$ cat src/rtl/sprite_scheduler.sv
// sprite_scheduler: builds each scanline's sprite list during hblank and
// arbitrates sprite ownership per pixel for the sprite ROM lookup.
module sprite_scheduler #(
    parameter int NUM_SPRITES      = 4,
    parameter int X_BITS           = 10,
    parameter int Y_BITS           = 10,
    parameter int SCALE_LOG2       = 3,
    parameter int ANIM_PERIOD_LOG2 = 4
) (
    input  logic                             clk,
    input  logic                             rst_n,
    input  logic [X_BITS-1:0]                pixel_x,
    input  logic [Y_BITS-1:0]                pixel_y,
    input  logic                             hblank_start,
    input  logic                             line_begin,
    input  logic                             frame_start,
    input  logic                             cfg_we,
    input  logic [$clog2(NUM_SPRITES)+1:0]   cfg_addr,
    input  logic [15:0]                      cfg_wdata,
    output logic                             hit_valid,
    output logic [$clog2(NUM_SPRITES)-1:0]   hit_id,
    output logic [5:0]                       local_x,
    output logic [5:0]                       local_y,
    output logic                             anim_phase,
    output logic                             scan_busy
);

    localparam int IW = $clog2(NUM_SPRITES);
    localparam int FW = ANIM_PERIOD_LOG2 + 1;
    localparam logic [IW-1:0] LAST = IW'(NUM_SPRITES - 1);

    typedef enum logic [1:0] {IDLE, SCAN, DONE} state_t;

    state_t state, state_nx;

    logic [X_BITS-1:0] sh_left [NUM_SPRITES];
    logic [Y_BITS-1:0] sh_top  [NUM_SPRITES];
    logic [5:0]        sh_w    [NUM_SPRITES];
    logic [5:0]        sh_h    [NUM_SPRITES];
    logic              sh_en   [NUM_SPRITES];

    logic [X_BITS-1:0] lv_left [NUM_SPRITES];
    logic [Y_BITS-1:0] lv_top  [NUM_SPRITES];
    logic [5:0]        lv_w    [NUM_SPRITES];
    logic [5:0]        lv_h    [NUM_SPRITES];
    logic              lv_en   [NUM_SPRITES];

    logic [IW-1:0]          idx;
    logic [Y_BITS-1:0]      target_y;
    logic [NUM_SPRITES-1:0] pending;
    logic [NUM_SPRITES-1:0] active;
    logic [5:0]             prow [NUM_SPRITES];
    logic [5:0]             arow [NUM_SPRITES];

    logic [IW-1:0] cfg_idx;
    logic [1:0]    cfg_field;
    logic          unused_wdata;

    logic [Y_BITS:0]   ty_ext;
    logic [Y_BITS:0]   top_ext;
    logic [Y_BITS:0]   bot_ext;
    logic [Y_BITS-1:0] ydiff;
    logic [5:0]        scan_row;
    logic              scan_hit;

    logic [X_BITS:0]   px_ext;
    logic [X_BITS:0]   xl;
    logic [X_BITS:0]   xr;
    logic [X_BITS-1:0] xdiff;
    logic              win_v;
    logic [IW-1:0]     win_id;
    logic [5:0]        win_lx;
    logic [5:0]        win_ly;

    logic [FW-1:0] frame_cnt;

    assign cfg_idx      = cfg_addr[IW+1:2];
    assign cfg_field    = cfg_addr[1:0];
    assign unused_wdata = ^cfg_wdata;

    // Shadow descriptor writes; whole shadow bank commits to live per frame.
    always_ff @(posedge clk) begin
        if (!rst_n) begin
            for (int i = 0; i < NUM_SPRITES; i++) begin
                sh_left[i] <= '0;
                sh_top[i]  <= '0;
                sh_w[i]    <= '0;
                sh_h[i]    <= '0;
                sh_en[i]   <= 1'b0;
                lv_left[i] <= '0;
                lv_top[i]  <= '0;
                lv_w[i]    <= '0;
                lv_h[i]    <= '0;
                lv_en[i]   <= 1'b0;
            end
        end else begin
            if (frame_start) begin
                for (int i = 0; i < NUM_SPRITES; i++) begin
                    lv_left[i] <= sh_left[i];
                    lv_top[i]  <= sh_top[i];
                    lv_w[i]    <= sh_w[i];
                    lv_h[i]    <= sh_h[i];
                    lv_en[i]   <= sh_en[i];
                end
            end
            if (cfg_we) begin
                case (cfg_field)
                    2'd0: sh_left[cfg_idx] <= cfg_wdata[X_BITS-1:0];
                    2'd1: sh_top[cfg_idx]  <= cfg_wdata[Y_BITS-1:0];
                    2'd2: begin
                        sh_w[cfg_idx] <= cfg_wdata[5:0];
                        sh_h[cfg_idx] <= cfg_wdata[13:8];
                    end
                    default: sh_en[cfg_idx] <= cfg_wdata[0];
                endcase
            end
        end
    end

    // Scan state register.
    always_ff @(posedge clk) begin
        if (!rst_n) state <= IDLE;
        else        state <= state_nx;
    end

    // Scan next-state; hblank_start restarts the scan from any state.
    always_comb begin
        state_nx = state;
        case (state)
            SCAN:    if (idx == LAST) state_nx = DONE;
            DONE:    if (line_begin) state_nx = IDLE;
            default: state_nx = state;
        endcase
        if (hblank_start) state_nx = SCAN;
    end

    // Scan outputs.
    always_comb begin
        scan_busy = (state != IDLE);
    end

    // Vertical test of the sprite under the scan pointer, no wrap.
    always_comb begin
        ty_ext   = {1'b0, target_y};
        top_ext  = {1'b0, lv_top[idx]};
        bot_ext  = top_ext + ((Y_BITS+1)'(lv_h[idx]) << SCALE_LOG2);
        ydiff    = target_y - lv_top[idx];
        scan_row = 6'(ydiff >> SCALE_LOG2);
        scan_hit = lv_en[idx] && (lv_h[idx] != 6'd0) &&
                   (lv_w[idx] != 6'd0) &&
                   (ty_ext >= top_ext) && (ty_ext < bot_ext);
    end

    // Pending list build and per-line swap into the active list.
    always_ff @(posedge clk) begin
        if (!rst_n) begin
            idx      <= '0;
            target_y <= '0;
            pending  <= '0;
            active   <= '0;
            for (int i = 0; i < NUM_SPRITES; i++) begin
                prow[i] <= '0;
                arow[i] <= '0;
            end
        end else begin
            if (state == SCAN) begin
                idx <= idx + 1'b1;
                if (scan_hit) begin
                    pending[idx] <= 1'b1;
                    prow[idx]    <= scan_row;
                end
            end
            if (line_begin) begin
                active  <= (state == DONE) ? pending : '0;
                pending <= '0;
                for (int i = 0; i < NUM_SPRITES; i++) arow[i] <= prow[i];
            end
            if (hblank_start) begin
                target_y <= pixel_y + 1'b1;
                idx      <= '0;
                pending  <= '0;
            end
        end
    end

    // Horizontal hit per sprite; walking down makes the lowest index win.
    always_comb begin
        px_ext = {1'b0, pixel_x};
        xl     = '0;
        xr     = '0;
        xdiff  = '0;
        win_v  = 1'b0;
        win_id = '0;
        win_lx = '0;
        win_ly = '0;
        for (int i = NUM_SPRITES - 1; i >= 0; i--) begin
            xl = {1'b0, lv_left[i]};
            xr = xl + ((X_BITS+1)'(lv_w[i]) << SCALE_LOG2);
            if (active[i] && (px_ext >= xl) && (px_ext < xr)) begin
                xdiff  = pixel_x - lv_left[i];
                win_v  = 1'b1;
                win_id = IW'(i);
                win_lx = 6'(xdiff >> SCALE_LOG2);
                win_ly = arow[i];
            end
        end
    end

    // Registered pixel result plus animation frame counter.
    always_ff @(posedge clk) begin
        if (!rst_n) begin
            hit_valid  <= 1'b0;
            hit_id     <= '0;
            local_x    <= '0;
            local_y    <= '0;
            anim_phase <= 1'b0;
            frame_cnt  <= '0;
        end else begin
            hit_valid  <= win_v;
            hit_id     <= win_id;
            local_x    <= win_lx;
            local_y    <= win_ly;
            anim_phase <= frame_cnt[FW-1];
            if (frame_start) frame_cnt <= frame_cnt + 1'b1;
        end
    end

endmodule

$ cat config.mk
export PLATFORM = ihp-sg13g2
export DESIGN_NAME = sprite_scheduler
export DESIGN_NICKNAME = d
export VERILOG_FILES = /design/src/rtl/sprite_scheduler.sv
export SDC_FILE = /design/constraint.sdc
export NUM_CORES = 1
export LEC_CHECK = 0
export BUFFER_PORTS_ARGS = -buffer_cell sg13g2_buf_2
export CORE_MARGIN = 18
export CORE_UTILIZATION = 57
export CTS_BUF_LIST = sg13g2_buf_8
export DETAILED_ROUTE_END_ITERATION = 6
export GPL_ROUTABILITY_DRIVEN = 0
export GPL_TIMING_DRIVEN = 0
export PLACE_DENSITY_LB_ADDON = 0.2
export SLEW_MARGIN = 20
export SYNTH_ARGS = -nofsm -noshare
export SYNTH_HDL_FRONTEND = slang
export SYNTH_SLANG_ARGS = --single-unit
$ cat constraint.sdc
create_clock -name clk -period 1.99 [get_ports clk]
set_input_delay 0.199 -clock clk [delete_from_list [all_inputs] [get_ports clk]]
set_output_delay 0.199 -clock clk [all_outputs]
set_load 0.005 [all_outputs]
$ cat ihp-sg13g2_excerpts/config.mk
# Excerpt of ihp-sg13g2/config.mk
# The design's config.mk overrides what is set with ?=.
export DONT_USE_CELLS += \
sg13g2_lgcp_1 \
sg13g2_sighold \
sg13g2_slgcp_1 \
sg13g2_dfrbp_2
export CORE_MARGIN ?= 17.5
export PLACE_DENSITY ?= 0.65
export MIN_ROUTING_LAYER    ?= Metal2
export MAX_ROUTING_LAYER    ?= Metal5
$ cat ihp-sg13g2_excerpts/tech.lef
# Excerpt of ihp-sg13g2/lef/sg13g2_tech.lef
LAYER Metal1
  TYPE ROUTING ;
  DIRECTION HORIZONTAL ;
  PITCH 0.42 ;
  WIDTH 0.16 ;
END Metal1
LAYER Metal2
  TYPE ROUTING ;
  DIRECTION VERTICAL ;
  PITCH 0.48 ;
  WIDTH 0.20 ;
END Metal2
LAYER Metal3
  TYPE ROUTING ;
  DIRECTION HORIZONTAL ;
  PITCH 0.42 ;
  WIDTH 0.20 ;
END Metal3
LAYER Metal4
  TYPE ROUTING ;
  DIRECTION VERTICAL ;
  PITCH 0.48 ;
  WIDTH 0.20 ;
END Metal4
LAYER Metal5
  TYPE ROUTING ;
  DIRECTION HORIZONTAL ;
  PITCH 0.42 ;
  WIDTH 0.20 ;
END Metal5
# Excerpt of ihp-sg13g2/lef/sg13g2_stdcell.lef
SITE CoreSite
  CLASS CORE ;
  SIZE 0.48 BY 3.78 ;
END CoreSite
$ cat ihp-sg13g2_excerpts/setRC.tcl
# Excerpt of ihp-sg13g2/setRC.tcl
# kohm/um and pF/um, for estimates until the routed wires are extracted.
set_layer_rc -layer Metal2 -resistance 2.53519E-03 -capacitance 1.69121E-04
set_layer_rc -layer Metal3 -resistance 1.54329E-03 -capacitance 1.82832E-04
set_layer_rc -layer Metal4 -resistance 6.31424E-04 -capacitance 1.66454E-04
set_layer_rc -layer Metal5 -resistance 6.84051E-04 -capacitance 8.57431E-05
set_wire_rc -signal -resistance 2.07259E-03 -capacitance 1.73072E-04
set_wire_rc -clock -resistance 2.48603E-03 -capacitance 1.44812E-04
$ cat ihp-sg13g2_excerpts/cells.lib
/* An excerpt, not the whole library; the values are those that the flow read. Cells: for some kinds
   of gate, the type with the most instances after synthesis of run 1. It also covers part of the
   worst setup path after synthesis of run 1. Delay tables are given for some arcs of that path, cut
   to the rows and columns near its slews and loads. Where several tables fit an arc's edges, the
   slowest sets its delay; tables that set no delay on this path are left out. Further tables are
   examples, with their first few index points only. Everything else is left out. */
/* ihp-sg13g2/lib/sg13g2_stdcell_typ_1p20V_25C.lib */
library (sg13g2_stdcell_typ_1p20V_25C) {
  delay_model : table_lookup;
  capacitive_load_unit (1,pf);
  leakage_power_unit : "1pW";
  time_unit : "1ns";
  voltage_unit : "1V";
  nom_temperature : 25;
  nom_voltage : 1.2;
  operating_conditions (sg13g2_stdcell_typ_1p20V_25C) {
    process : 1;
    temperature : 25;
    voltage : 1.2;
  }
  lu_table_template (TIMING_DELAY_7x7ds1) {
    variable_1 : input_net_transition;
    variable_2 : total_output_net_capacitance;
  }
  power_lut_template (passive_POWER_7x1ds1) {
    variable_1 : input_transition_time;
  }
  cell (sg13g2_a21oi_1) {
    area : 9.072;
    cell_leakage_power : 114.477;
    pin (Y) {
      direction : "output";
      function : "!((A1*A2)+B1)";
      max_capacitance : 0.3;
      timing () {
        related_pin : "A1";
        timing_sense : negative_unate;
        timing_type : combinational;
        cell_fall (TIMING_DELAY_7x7ds1) {
          index_1 ("0.0966, 0.174, 0.3294");
          index_2 ("0.001, 0.0234");
          values ( \
            "0.0686326, 0.176287", \
            "0.0868663, 0.213236", \
            "0.112125, 0.271752" \
          );
        }
      }
    }
    pin (A1) {
      direction : "input";
      capacitance : 0.00301392;
    }
    pin (A2) {
      direction : "input";
      capacitance : 0.00304949;
    }
    pin (B1) {
      direction : "input";
      capacitance : 0.00287829;
    }
  }
  cell (sg13g2_dfrbpq_1) {
    area : 48.9888;
    cell_leakage_power : 510.516;
    pin (Q) {
      direction : "output";
      function : "IQ";
      max_capacitance : 0.3;
      timing () {
        related_pin : "CLK";
        timing_sense : non_unate;
        timing_type : rising_edge;
        cell_rise (TIMING_DELAY_7x7ds1) {
          index_1 ("0.0186, 0.0966");
          index_2 ("0.001, 0.0234");
          values ( \
            "0.156312, 0.221556", \
            "0.193883, 0.259702" \
          );
        }
      }
    }
    pin (CLK) {
      direction : "input";
      capacitance : 0.00276968;
      internal_power () {
        rise_power (passive_POWER_7x1ds1) {
          index_1 ("0.0186, 0.0966, 0.174");
          values ( \
            "0.0110468, 0.0106605, 0.0106869" \
          );
        }
      }
    }
    pin (D) {
      direction : "input";
      capacitance : 0.00141962;
    }
    pin (RESET_B) {
      direction : "input";
      capacitance : 0.00508666;
    }
    ff (IQ,IQN) {
      clear : "RESET_B'";
      clocked_on : "CLK";
      next_state : "D";
    }
  }
  cell (sg13g2_mux4_1) {
    area : 38.1024;
    pin (X) {
      direction : "output";
      function : "(A0*(!S0*!S1))+(A1*(S0*!S1))+(A2*(!S0*S1))+(A3*(S0*S1))";
      max_capacitance : 0.3;
      timing () {
        related_pin : "S0";
        timing_sense : negative_unate;
        timing_type : combinational;
        when : "(A2 * !A3 * S1)";
        cell_fall (TIMING_DELAY_7x7ds1) {
          index_1 ("0.0186, 0.0966, 0.174");
          index_2 ("0.001, 0.0234, 0.039");
          values ( \
            "0.194835, 0.275779, 0.316005", \
            "0.234428, 0.315231, 0.355565", \
            "0.259685, 0.3404, 0.380296" \
          );
        }
      }
    }
    pin (A0) {
      direction : "input";
      capacitance : 0.0027824;
    }
    pin (A1) {
      direction : "input";
      capacitance : 0.00275974;
    }
    pin (A2) {
      direction : "input";
      capacitance : 0.00278105;
    }
    pin (A3) {
      direction : "input";
      capacitance : 0.00284281;
    }
    pin (S0) {
      direction : "input";
      capacitance : 0.00824878;
    }
    pin (S1) {
      direction : "input";
      capacitance : 0.00501805;
    }
  }
  cell (sg13g2_nand2_1) {
    area : 7.2576;
    cell_leakage_power : 81.2456;
    pin (Y) {
      direction : "output";
      function : "!(A*B)";
      max_capacitance : 0.3;
    }
    pin (A) {
      direction : "input";
      capacitance : 0.00288593;
    }
    pin (B) {
      direction : "input";
      capacitance : 0.00297812;
    }
  }
  cell (sg13g2_nor3_2) {
    area : 16.3296;
    pin (Y) {
      direction : "output";
      function : "!(A+B+C)";
      max_capacitance : 0.6;
      timing () {
        related_pin : "C";
        timing_sense : negative_unate;
        timing_type : combinational;
        cell_rise (TIMING_DELAY_7x7ds1) {
          index_1 ("0.0186, 0.0966, 0.174");
          index_2 ("0.001, 0.0468, 0.078");
          values ( \
            "0.0462979, 0.253526, 0.390759", \
            "0.0695274, 0.282839, 0.420789", \
            "0.0837911, 0.313448, 0.451341" \
          );
        }
      }
    }
    pin (A) {
      direction : "input";
      capacitance : 0.00575969;
    }
    pin (B) {
      direction : "input";
      capacitance : 0.0057518;
    }
    pin (C) {
      direction : "input";
      capacitance : 0.00557185;
    }
  }
  cell (sg13g2_o21ai_1) {
    area : 9.072;
    cell_leakage_power : 126.64;
    pin (Y) {
      direction : "output";
      function : "!((A1+A2)*B1)";
      max_capacitance : 0.3;
    }
    pin (A1) {
      direction : "input";
      capacitance : 0.00337155;
    }
    pin (A2) {
      direction : "input";
      capacitance : 0.0033406;
    }
    pin (B1) {
      direction : "input";
      capacitance : 0.00320963;
    }
  }
}
-- After elaboration in Yosys (flattened, before gate mapping)
Memories as Yosys holds them, arrays and structs flattened. A register that Yosys moved wholly into a read port is not among the register bits.
Index checks and enable logic that the tools add are counted.
- bits in registers: 43
- memory bits (writable): 312
- input bits: 46
- output and inout port bits: 17
- word-level logic and storage cells: 217
- memories: 12
- $add $sub $neg: 13
- magnitude comparators: 12
- eq/ne operators: 9
- multiplexer cells: 99
- bitwise gates (word level): 26
- reduce and logical (&&, ||, !) cells: 33
- memory list (name ; words ; bits a word ; read ports ; clocked after Yosys merged registers in ; write ports ; line ; RTL):
    lv_left ; 4 ; 10 ; 4 ; 0 ; 4 ; 42 ; logic [X_BITS-1:0] lv_left [NUM_SPRITES];
    lv_top ; 4 ; 10 ; 1 ; 1 ; 4 ; 43 ; logic [Y_BITS-1:0] lv_top [NUM_SPRITES];
    sh_left ; 4 ; 10 ; 4 ; 0 ; 4 ; 36 ; logic [X_BITS-1:0] sh_left [NUM_SPRITES];
    sh_top ; 4 ; 10 ; 4 ; 0 ; 4 ; 37 ; logic [Y_BITS-1:0] sh_top [NUM_SPRITES];
    arow ; 4 ; 6 ; 4 ; 0 ; 4 ; 53 ; logic [5:0] arow [NUM_SPRITES];
    lv_h ; 4 ; 6 ; 1 ; 1 ; 4 ; 45 ; logic [5:0] lv_h [NUM_SPRITES];
    +6 memories ; -- ; -- ; -- ; -- ; -- ; -- ;
- operators by type and width (operator ; number):
    two-way mux 6 bit ; 23
    two-way mux 10 bit ; 10
    adder 10 x 9 -> 11 bit ; 5
    less-than comparator 10 x 11 -> 1 bit ; 5
    greater-or-equal comparator 10 bit ; 5
    two-way mux 1 bit ; 45
    subtractor 9 bit ; 5
    two-way mux 2 bit ; 18
    OR 1 bit ; 24
    OR reduction 10 bit ; 2
    OR reduction 6 bit ; 3
    logical AND 1 bit ; 13
    nonzero test 6 bit ; 2
    adder 10 x 1 -> 10 bit (second input constant) ; 1
    OR reduction 3 bit ; 3
    == test 2 bit (second input constant) ; 3
    != test 3 bit (second input constant) ; 2
    AND reduction 3 bit ; 2
    adder 5 x 1 -> 5 bit (second input constant) ; 1
    == test 2 x 1 -> 1 bit (second input constant) ; 2
    two-way mux 4 bit ; 1
    != test 2 bit (second input constant) ; 2
    OR 4 bit ; 1
    one-hot mux 2 bit (2 select lines) ; 1
    other kinds (11) ; 13

-- Longest topological paths before layout
Gate-level depths: netlist of run 1.
- depth in word-level cells: 11
- mapped depth: 18
- mapped depth without buffers: 12

-- Worst setup path before layout of run 1
Ideal clock, no wire load.
- kind: register -> register
- from: reg (tool-made name)
- to: mem prow[2][5]
- library setup time: 122 ps
- arrival: 1961 ps
- data required time: 1868 ps
- path slack: -93 ps
- stages on the path, launching flop included: 17
- buffers on the path: 5
- clock period less this slack: 2083 ps
- path through: dfrbpq_1 > buf_8 > buf_8 > buf_8 > mux4_1 > a22oi_1 > o21ai_1 > a221oi_1 > o21ai_1 > o21ai_1 > a21oi_1 > nor3_1 > o21ai_1 > buf_4 > nor3_2 > buf_8 > mux2_1
- RTL lines (element ; line ; RTL):
    to (decl) ; 52 ; logic [5:0] prow [NUM_SPRITES];

-- Use of the excerpt's cells after synthesis of run 1
- cells by type (library cell ; number ; area of all instances (um^2)):
    nand2_1 ; 522 ; 3788.5
    dfrbpq_1 ; 357 ; 17489.0
    o21ai_1 ; 250 ; 2268.0
    a21oi_1 ; 229 ; 2077.5
    mux4_1 ; 16 ; 609.6
    nor3_2 ; 5 ; 81.6
    types not in the excerpt (31) ; 1083 ; 10259.3
    all cells ; 2462 ; 36573.5

-- Worst setup path after synthesis of run 1, arc by arc
Ideal clock, no wire load.
- kind: register -> register
- clock arrival at the launching flip-flop: 0.0000 ns
- arcs (library cell ; arc ; transitions ; input slew (ns) ; load capacitance (pF) ; arc delay (ns)):
    dfrbpq_1 ; CLK -> Q ; rise -> rise ; 0.0000 ; 0.0087 ; 0.1698
    buf_8 ; A -> X ; rise -> rise ; 0.0467 ; 0.0185 ; 0.0764
    buf_8 ; A -> X ; rise -> rise ; 0.0241 ; 0.0972 ; 0.0962
    buf_8 ; A -> X ; rise -> rise ; 0.0611 ; 0.0703 ; 0.1038
    mux4_1 ; S0 -> X ; rise -> fall ; 0.0493 ; 0.0058 ; 0.2276
    a22oi_1 ; B1 -> Y ; fall -> rise ; 0.0469 ; 0.0035 ; 0.0829
    o21ai_1 ; A1 -> Y ; rise -> fall ; 0.0731 ; 0.0055 ; 0.0855
    a221oi_1 ; A1 -> Y ; fall -> rise ; 0.0572 ; 0.0035 ; 0.1430
    o21ai_1 ; A1 -> Y ; rise -> fall ; 0.1143 ; 0.0116 ; 0.1274
    o21ai_1 ; A2 -> Y ; fall -> rise ; 0.0940 ; 0.0085 ; 0.1419
    a21oi_1 ; A1 -> Y ; rise -> fall ; 0.1272 ; 0.0028 ; 0.0852
    nor3_1 ; C -> Y ; fall -> rise ; 0.0562 ; 0.0033 ; 0.0878
    o21ai_1 ; B1 -> Y ; rise -> fall ; 0.0864 ; 0.0036 ; 0.0612
    buf_4 ; A -> X ; fall -> fall ; 0.0455 ; 0.0253 ; 0.0923
    nor3_2 ; C -> Y ; fall -> rise ; 0.0349 ; 0.0149 ; 0.1144
    buf_8 ; A -> X ; rise -> rise ; 0.1328 ; 0.0348 ; 0.1188
    mux2_1 ; S -> X ; rise -> fall ; 0.0357 ; 0.0014 ; 0.1472
- arrival: 1.9613 ns
- data required time: 1.8684 ns
- path slack: -0.0930 ns

==> results of run 1 <==
through the flow:
stage	util [%]	hold slack [ps]	setup TNS [ps]	area, µm²
after global placement	62.7	281	-12470	39600
final	69.3	87.3	-14450	43800
after floorplan	-	265	-129	39200
after detailed placement	64.4	287	-48550	40700
after global routing	69.3	53.8	-22090	43800
after CTS	68.8	57.0	-12640	43400
power groups by stage:
stage                     Sequential, µW  Clock, µW  Combinational, µW
final                               9830       3950                889
after detailed placement            9930          0                827
after global placement              9930          0                739
after floorplan                     9920          0                543
after CTS                           9830       3930                851
after global routing                9830       4200                970
cells by family after synthesis:
logic type	count (synthesis)	share of synthesized area [%]
flops	357	47.8
simple gates	1082	24.2
compound gates	549	14.3
buf+inv	342	7.36
mux	20	1.87
other cells	1	0.0198
xor+xnor	111	4.41
cell type report:
class | instances | area (µm²) | share of cell area (%)
sequential | 357 | 17500 | 40.0
multi-input combinational | 1762 | 16700 | 38.1
timing repair buffer | 291 | 2960 | 6.77
tie | 357 | 2590 | 5.92
buffer | 242 | 2210 | 5.05
clock buffer | 57 | 1340 | 3.07
inverter | 87 | 479 | 1.09
clock inverter | 2 | 12.7 | 0.0290
worst paths after layout:
check	start	end	slack [ps]	cells past startpoint
max	lv_w[1][2]	local_x[5]	-430	20
min	cfg_wdata[8]	sh_h[3][0]	90	3
max reg2reg	lv_w[1][2]	local_x[5]	-430	20
min reg2reg	prow[0][3]	prow[0][3]	300	2
sequential cells by signal, indices dropped and copies added (netlist names), 10 cells and up, named ones only:
register  flops
arow         24
lv_h         24
lv_left      40
lv_top       40
lv_w         24
prow         24
sh_h         24
sh_left      40
sh_top       40
sh_w         24
target_y     10
layout by cell type (no fill, tap or decap), drive strengths merged, types with 26 or more instances in the layout:
cell	synthesis	layout
nand3	63	63
dfrbpq	357	357
inv	87	89
o21ai	250	250
nor2	139	139
a221oi	28	28
nand2b	178	178
a22oi	31	31
nand2	522	522
nor2b	26	26
xnor2	74	74
buf	255	590
nor3	47	47
and2	27	27
a21oi	231	231
xor2	37	37
tiehi	1	357
synth_stat cells:
master | count | area (µm²)
buf_4 | 14 | 203
buf_2 | 25 | 227
and2_1 | 27 | 245
a22oi_1 | 31 | 336
buf_1 | 204 | 1480
a21oi_1 | 229 | 2080
or2_1 | 18 | 163
nor2b_1 | 26 | 236
and4_1 | 3 | 43.5
inv_2 | 1 | 7.26
buf_8 | 11 | 259
buf_16 | 1 | 45.4
a221oi_1 | 28 | 406
tiehi | 1 | 7.26
xor2_1 | 37 | 537
nand3b_1 | 14 | 178
and3_1 | 5 | 63.5
inv_1 | 86 | 468
nor4_1 | 14 | 152
mux2_1 | 4 | 72.6
nor3_1 | 42 | 381
xnor2_1 | 74 | 1070
nor2_2 | 1 | 10.9
mux4_1 | 16 | 610
a21oi_2 | 2 | 29.0
nand2_1 | 522 | 3790
nor3_2 | 5 | 81.6
a21o_1 | 9 | 114
or3_1 | 4 | 50.8
nor2_1 | 138 | 1000
dfrbpq_1 | 357 | 17500
nor4_2 | 2 | 43.5
or4_1 | 5 | 72.6
nand2b_1 | 178 | 1610
nand4_1 | 15 | 163
o21ai_1 | 250 | 2270
nand3_1 | 63 | 572
worst max-delay path, delay by kind of cell (launching register included):
family                 cells  cell delay (ps)
AOI/OAI and AO/OA          4              470
DFF                        1              170
muxes                      1              120
buffers and inverters     10              750
and+or+nand+nor            5              770
metal layers:
layer / GRT usage [%] / routed length [µm] / part of all wire [%] / vias up
Metal1: - / - / - / 9426
Metal4: 0.623 / 5410 / 6.2 / 7
Metal5: 0 / 24 / 0.027 / -
Metal3: 21.6 / 39200 / 45 / 785
Metal2: 32.5 / 42900 / 49 / 8722
repair_timing:
item | in CTS | in global routing
gates resized for setup | 136 | 37
endpoints found under the setup margin | 43 | 43
pin swaps | 83 | 56
setup buffers | 88 | 24
==> flow_metrics.py, run 1 <==
metrics = {
    "run_status": {
        "status": "finished with violations",
        "violations": "setup timing",
    },
    "grt": {
        "antenna_found_initial": 0,
        "grt_max_degree": 9,
        "grt_overflow": 0,
        "grt_pass1_vias": 18507,
        "grt_pass1_wl_um": 131000,
        "grt_usage_pct": 13.4,
    },
    "layout": {
        "nets": 3198,
        "layout-drive-gt1-share_pct": 8.59,
        "final_cells": 3155,
        "diodes": 0,
        "fill_cells": 3062,
        "synthToLayoutAreaGrowth_pct": 19.6,
    },
    "critical_path": {
        "critPathMostFrequentCell": "buf_1",
        "path_cells": "buf_2, inv_1, a221oi_1, buf_1, buf_1, o21ai_1, nand3_1, nand4_1, and4_2, o21ai_1, buf_1, buf_1, buf_1, buf_1, buf_1, buf_1, or4_1, mux2_1, nor2b_1, a221oi_1",
        "worst_setup_path_end_kind": "flip-flop",
        "critical_path_class": "reg2reg",
        "critPathArrivalTime_ps": 2580,
        "crit_path_max_incr_delay_ps": 220,
        "crit_slowest_cell": "and4_2",
        "start_kind": "flip-flop",
        "crit_fanout": 5,
        "worstPathRequired_ps": 2150,
    },
    "floorplanning": {
        "fp.dieArea_um2": 83700,
        "die_width_um": 289,
        "io_pins": 63,
        "core_area_um2": 63100,
        "initial_core_util_pct": 58.0,
        "num_rows": 66,
        "taps": 0,
        "die_y_um": 289,
    },
    "power": {
        "intPower_uw": 12200,
        "comb_power_share_pct": 6.1,
        "power_uw": 14700,
        "power.share.sequential_pct": 67.0,
        "p_sw_uw": 2460,
        "ir_drop_mv": 14.2,
        "p_per_area_nw_per_um2": 335,
        "netSwitchingFraction_pct": 16.7,
        "p_leak_uw": 1.43,
        "power_frac_clock_pct": 26.9,
    },
    "sta": {
        "period_needed_ps": 2420,
        "skew_ps": 8.69,
        "final.period_utilization_pct": 122,
        "setup_slack_ps": -432,
        "relSlewSlack_pct": 84.6,
        "setup_viol": 43,
        "drv_slew": 0,
        "rsz0062_at_grt": "true",
        "hold_viol_final": 0,
        "tightest_slew_ps": 387,
        "max_freq_mhz": 413,
        "drv_fanout": 0,
    },
    "routing": {
        "vias": 18940,
        "dr.pass1.iters": 7,
        "drt-initial-drc-count": 1225,
        "routed_wl_um": 87600,
        "viasPerCell": 6.00,
        "drc": 0,
        "antenna_left": 0,
        "detail_route.wl_per_cell_um": 27.8,
    },
    "synth": {
        "ys_seq_area_share_pct": 47.8,
        "synthesis.instances": 2462,
        "synth_warnings": 1,
        "mappedNetlistArea_um2": 36600,
        "syn_avg_cell_area_um2": 14.9,
        "ys_ff_latch": 357,
        "ys_types": 37,
    },
    "cts": {
        "path_clk_slew_ps": 40,
        "hold_buffers": 0,
        "clock-sinks": 357,
        "cts_buffers": 54,
        "root_buffer": "buf_8",
        "clockBufferDepth": 3,
        "tritoncts": "done",
        "htreeDepth": 3,
        "clk_latency_ps": 300,
    },
    "placed_design": {
        "hpwl_um": 69400,
        "dp.cells": 3008,
        "dp_slack_ps": -1360,
        "port_buffers": 38,
    },
    "job": {
        "cap_violations": 0,
    },
    "min_path": {
        "hold_class": "in2reg",
    },
}
No activity file was read; power rests on OpenSTA's default activity.
==> run 2, diff against run 1 <==
--- a/config.mk
+++ b/config.mk
@@ -6,6 +6,7 @@
 export NUM_CORES = 1
 export LEC_CHECK = 0
 export BUFFER_PORTS_ARGS = -buffer_cell sg13g2_buf_2
+export CORE_ASPECT_RATIO = 0.8
 export CORE_MARGIN = 18
 export CORE_UTILIZATION = 57
 export CTS_BUF_LIST = sg13g2_buf_8
==> run 2 against run 1 <==
- the flow still finishes with violations (setup timing)
- sequential cell count did not move
- sequential share of layout area increased by 0.34 points
- non-clock buffer count shrank 27
- core utilization fell by 0.55 points
- clock power about the same
- clock-buffer cell count unchanged
- combinational power increased by 2.7%
- die area is 0.14% higher
- global-route usage increased by 0.67 points
- cell count is 0.82% lower
- hold slack worse by 6.8 ps
- first-iteration DRC count rose by 14%
- largest cell class unchanged
==> flow_metrics.py, run 2 (synthesis results as in run 1) <==
metrics = {
    "routing": {
        "viasPerCell": 6.10,
        "drc": 0,
        "routed_wl_um": 91300,
        "vias": 19099,
        "drt-initial-drc-count": 1400,
        "detail_route.wl_per_cell_um": 29.2,
        "dr.pass1.iters": 5,
        "antenna_left": 0,
    },
    "sta": {
        "fin_tns_setup_ps": -20150,
        "setup_slack_ps": -547,
        "drv_slew": 0,
        "skew_ps": 22.6,
        "tightest_slew_ps": 439,
        "rsz0062_at_grt": "true",
        "relSlewSlack_pct": 82.5,
        "holdWs_ps": 80.6,
        "max_freq_mhz": 394,
        "hold_viol_final": 0,
        "period_needed_ps": 2540,
        "final.period_utilization_pct": 127,
        "setup_viol": 43,
        "drv_fanout": 0,
    },
    "critical_path": {
        "start_kind": "flip-flop",
        "path_cells": "buf_16, buf_16, mux4_1, xnor2_1, buf_1, nor2_1, a21oi_1, a22oi_1, o21ai_1, nand4_1, a221oi_1, o21ai_1, buf_4, buf_8, nor3_2, buf_8, buf_16, nand2_2, o21ai_1",
        "critPathArrivalTime_ps": 2700,
        "crit_slowest_cell": "mux4_1",
        "worstPathRequired_ps": 2160,
        "critPathBufInv": 7,
        "crit_path_max_incr_delay_ps": 320,
        "worst_setup_path_end_kind": "flip-flop",
        "critical_path_class": "reg2reg",
        "cp_top_family": "buffers and inverters",
        "crit_fanout": 8,
    },
    "cts": {
        "clock-sinks": 357,
        "clockBufferDepth": 3,
        "hold_buffers": 0,
        "root_buffer": "buf_8",
        "clk_latency_ps": 320,
        "path_clk_slew_ps": 30,
        "tritoncts": "done",
        "htreeDepth": 3,
        "cts_buffers": 54,
    },
    "grt": {
        "grt_usage_pct": 14.0,
        "antenna_found_initial": 0,
        "grt_max_degree": 9,
        "grt_pass1_vias": 18464,
        "grt_pass1_wl_um": 136000,
        "grt_overflow": 0,
    },
    "power": {
        "comb_power_share_pct": 6.2,
        "ir_drop_mv": 7.75,
        "p_leak_uw": 1.43,
        "intPower_uw": 12200,
        "p_sw_uw": 2490,
        "power_frac_clock_pct": 26.9,
        "p_per_area_nw_per_um2": 339,
        "power.share.sequential_pct": 66.9,
        "netSwitchingFraction_pct": 16.9,
    },
    "layout": {
        "diodes": 0,
        "fill_cells": 3133,
        "nets": 3171,
        "multi_input_area_um2": 16600,
        "ff_latch_area_um2": 17500,
        "final_common_cell": "nand2_1",
        "layout-drive-gt1-share_pct": 7.86,
        "final_cell_mix": "nand2_1 (500), buf_1 (380), tiehi (357)",
        "synthToLayoutAreaGrowth_pct": 18.6,
        "design_area_um2": 43400,
        "final_cells": 3129,
    },
    "placed_design": {
        "dp_slack_ps": -1380,
        "hpwl_um": 72300,
        "port_buffers": 38,
        "placedInstanceArea_um2": 40700,
        "dp.cells": 3008,
    },
    "run_status": {
        "violations": "setup timing",
        "status": "finished with violations",
    },
    "floorplanning": {
        "die_y_um": 263,
        "core_area_um2": 63100,
        "io_pins": 63,
        "die_width_um": 319,
        "num_rows": 59,
        "fp.dieArea_um2": 83800,
        "taps": 0,
        "initial_core_util_pct": 58.0,
    },
    "min_path": {
        "hold_class": "in2reg",
    },
    "job": {
        "cap_violations": 0,
    },
}
-- run 2: power by group through the flow --
stage / Combinational [µW] / Sequential [µW] / Clock (µW)
floorplan: 543 / 9920 / 0
global placement: 761 / 9930 / 0
detailed placement: 851 / 9930 / 0
CTS: 872 / 9830 / 3930
global route: 988 / 9830 / 4180
finish: 913 / 9830 / 3960
-- run 2: worst paths after layout --
path / slack (ps) / end / start / cells after the start
setup / recovery: -550 / prow[1][3] / flip-flop / 19
setup reg to reg: -550 / prow[1][3] / flip-flop / 19
hold / removal: 80 / sh_w[3][4] / cfg_wdata[4] / 3
hold reg to reg: 290 / lv_h[0][2] / sh_h[0][2] / 2
-- run 2: routing by layer --
layer,vias up,global-route usage (%),wire length [µm]
Metal2,8694,32.9,42000
Metal3,995,23.6,42800
Metal5,-,0,146
Metal4,28,0.672,6370
Metal1,9382,-,-
-- run 2: repair_timing --
| item | in CTS | in global routing |
|---|---|---|
| resized for setup | 117 | 31 |
| gates cloned | 0 | 0 |
| pin swaps | 61 | 53 |
| setup buffers | 53 | 22 |
| setup endpoints to repair | 43 | 43 |
-- run 2: metrics by stage --
| stage | utilization (%) | power, µW |
|---|---|---|
| floorplan | - | 10500 |
| CTS | 68.3 | 14600 |
| global placement | 62.7 | 10700 |
| detailed placement | 64.5 | 10800 |
| global route | 68.8 | 15000 |
| finish | 68.8 | 14700 |
-- run 2: layout make-up --
| type | count | area share, % |
|---|---|---|
| Buffer | 246 | 5.04 |
| Clock buffer | 57 | 3.10 |
| Clock inverter | 3 | 0.0376 |
| Inverter | 87 | 1.10 |
| Multi-Input combinational cell | 1762 | 38.3 |
| Sequential cell | 357 | 40.3 |
| Tie cell | 357 | 5.97 |
| Timing Repair Buffer | 260 | 6.12 |
-- run 2: worst register-to-register path, delay by kind of cell, from the launching register on --
family                 cells  stage delay (ps)
buffers and inverters      7              700
AO/OA/AOI/OAI              6              610
multiplexers               1              320
AND/OR/NAND/NOR            4              330
XOR/XNOR                   1              220
flip-flops                 1              220
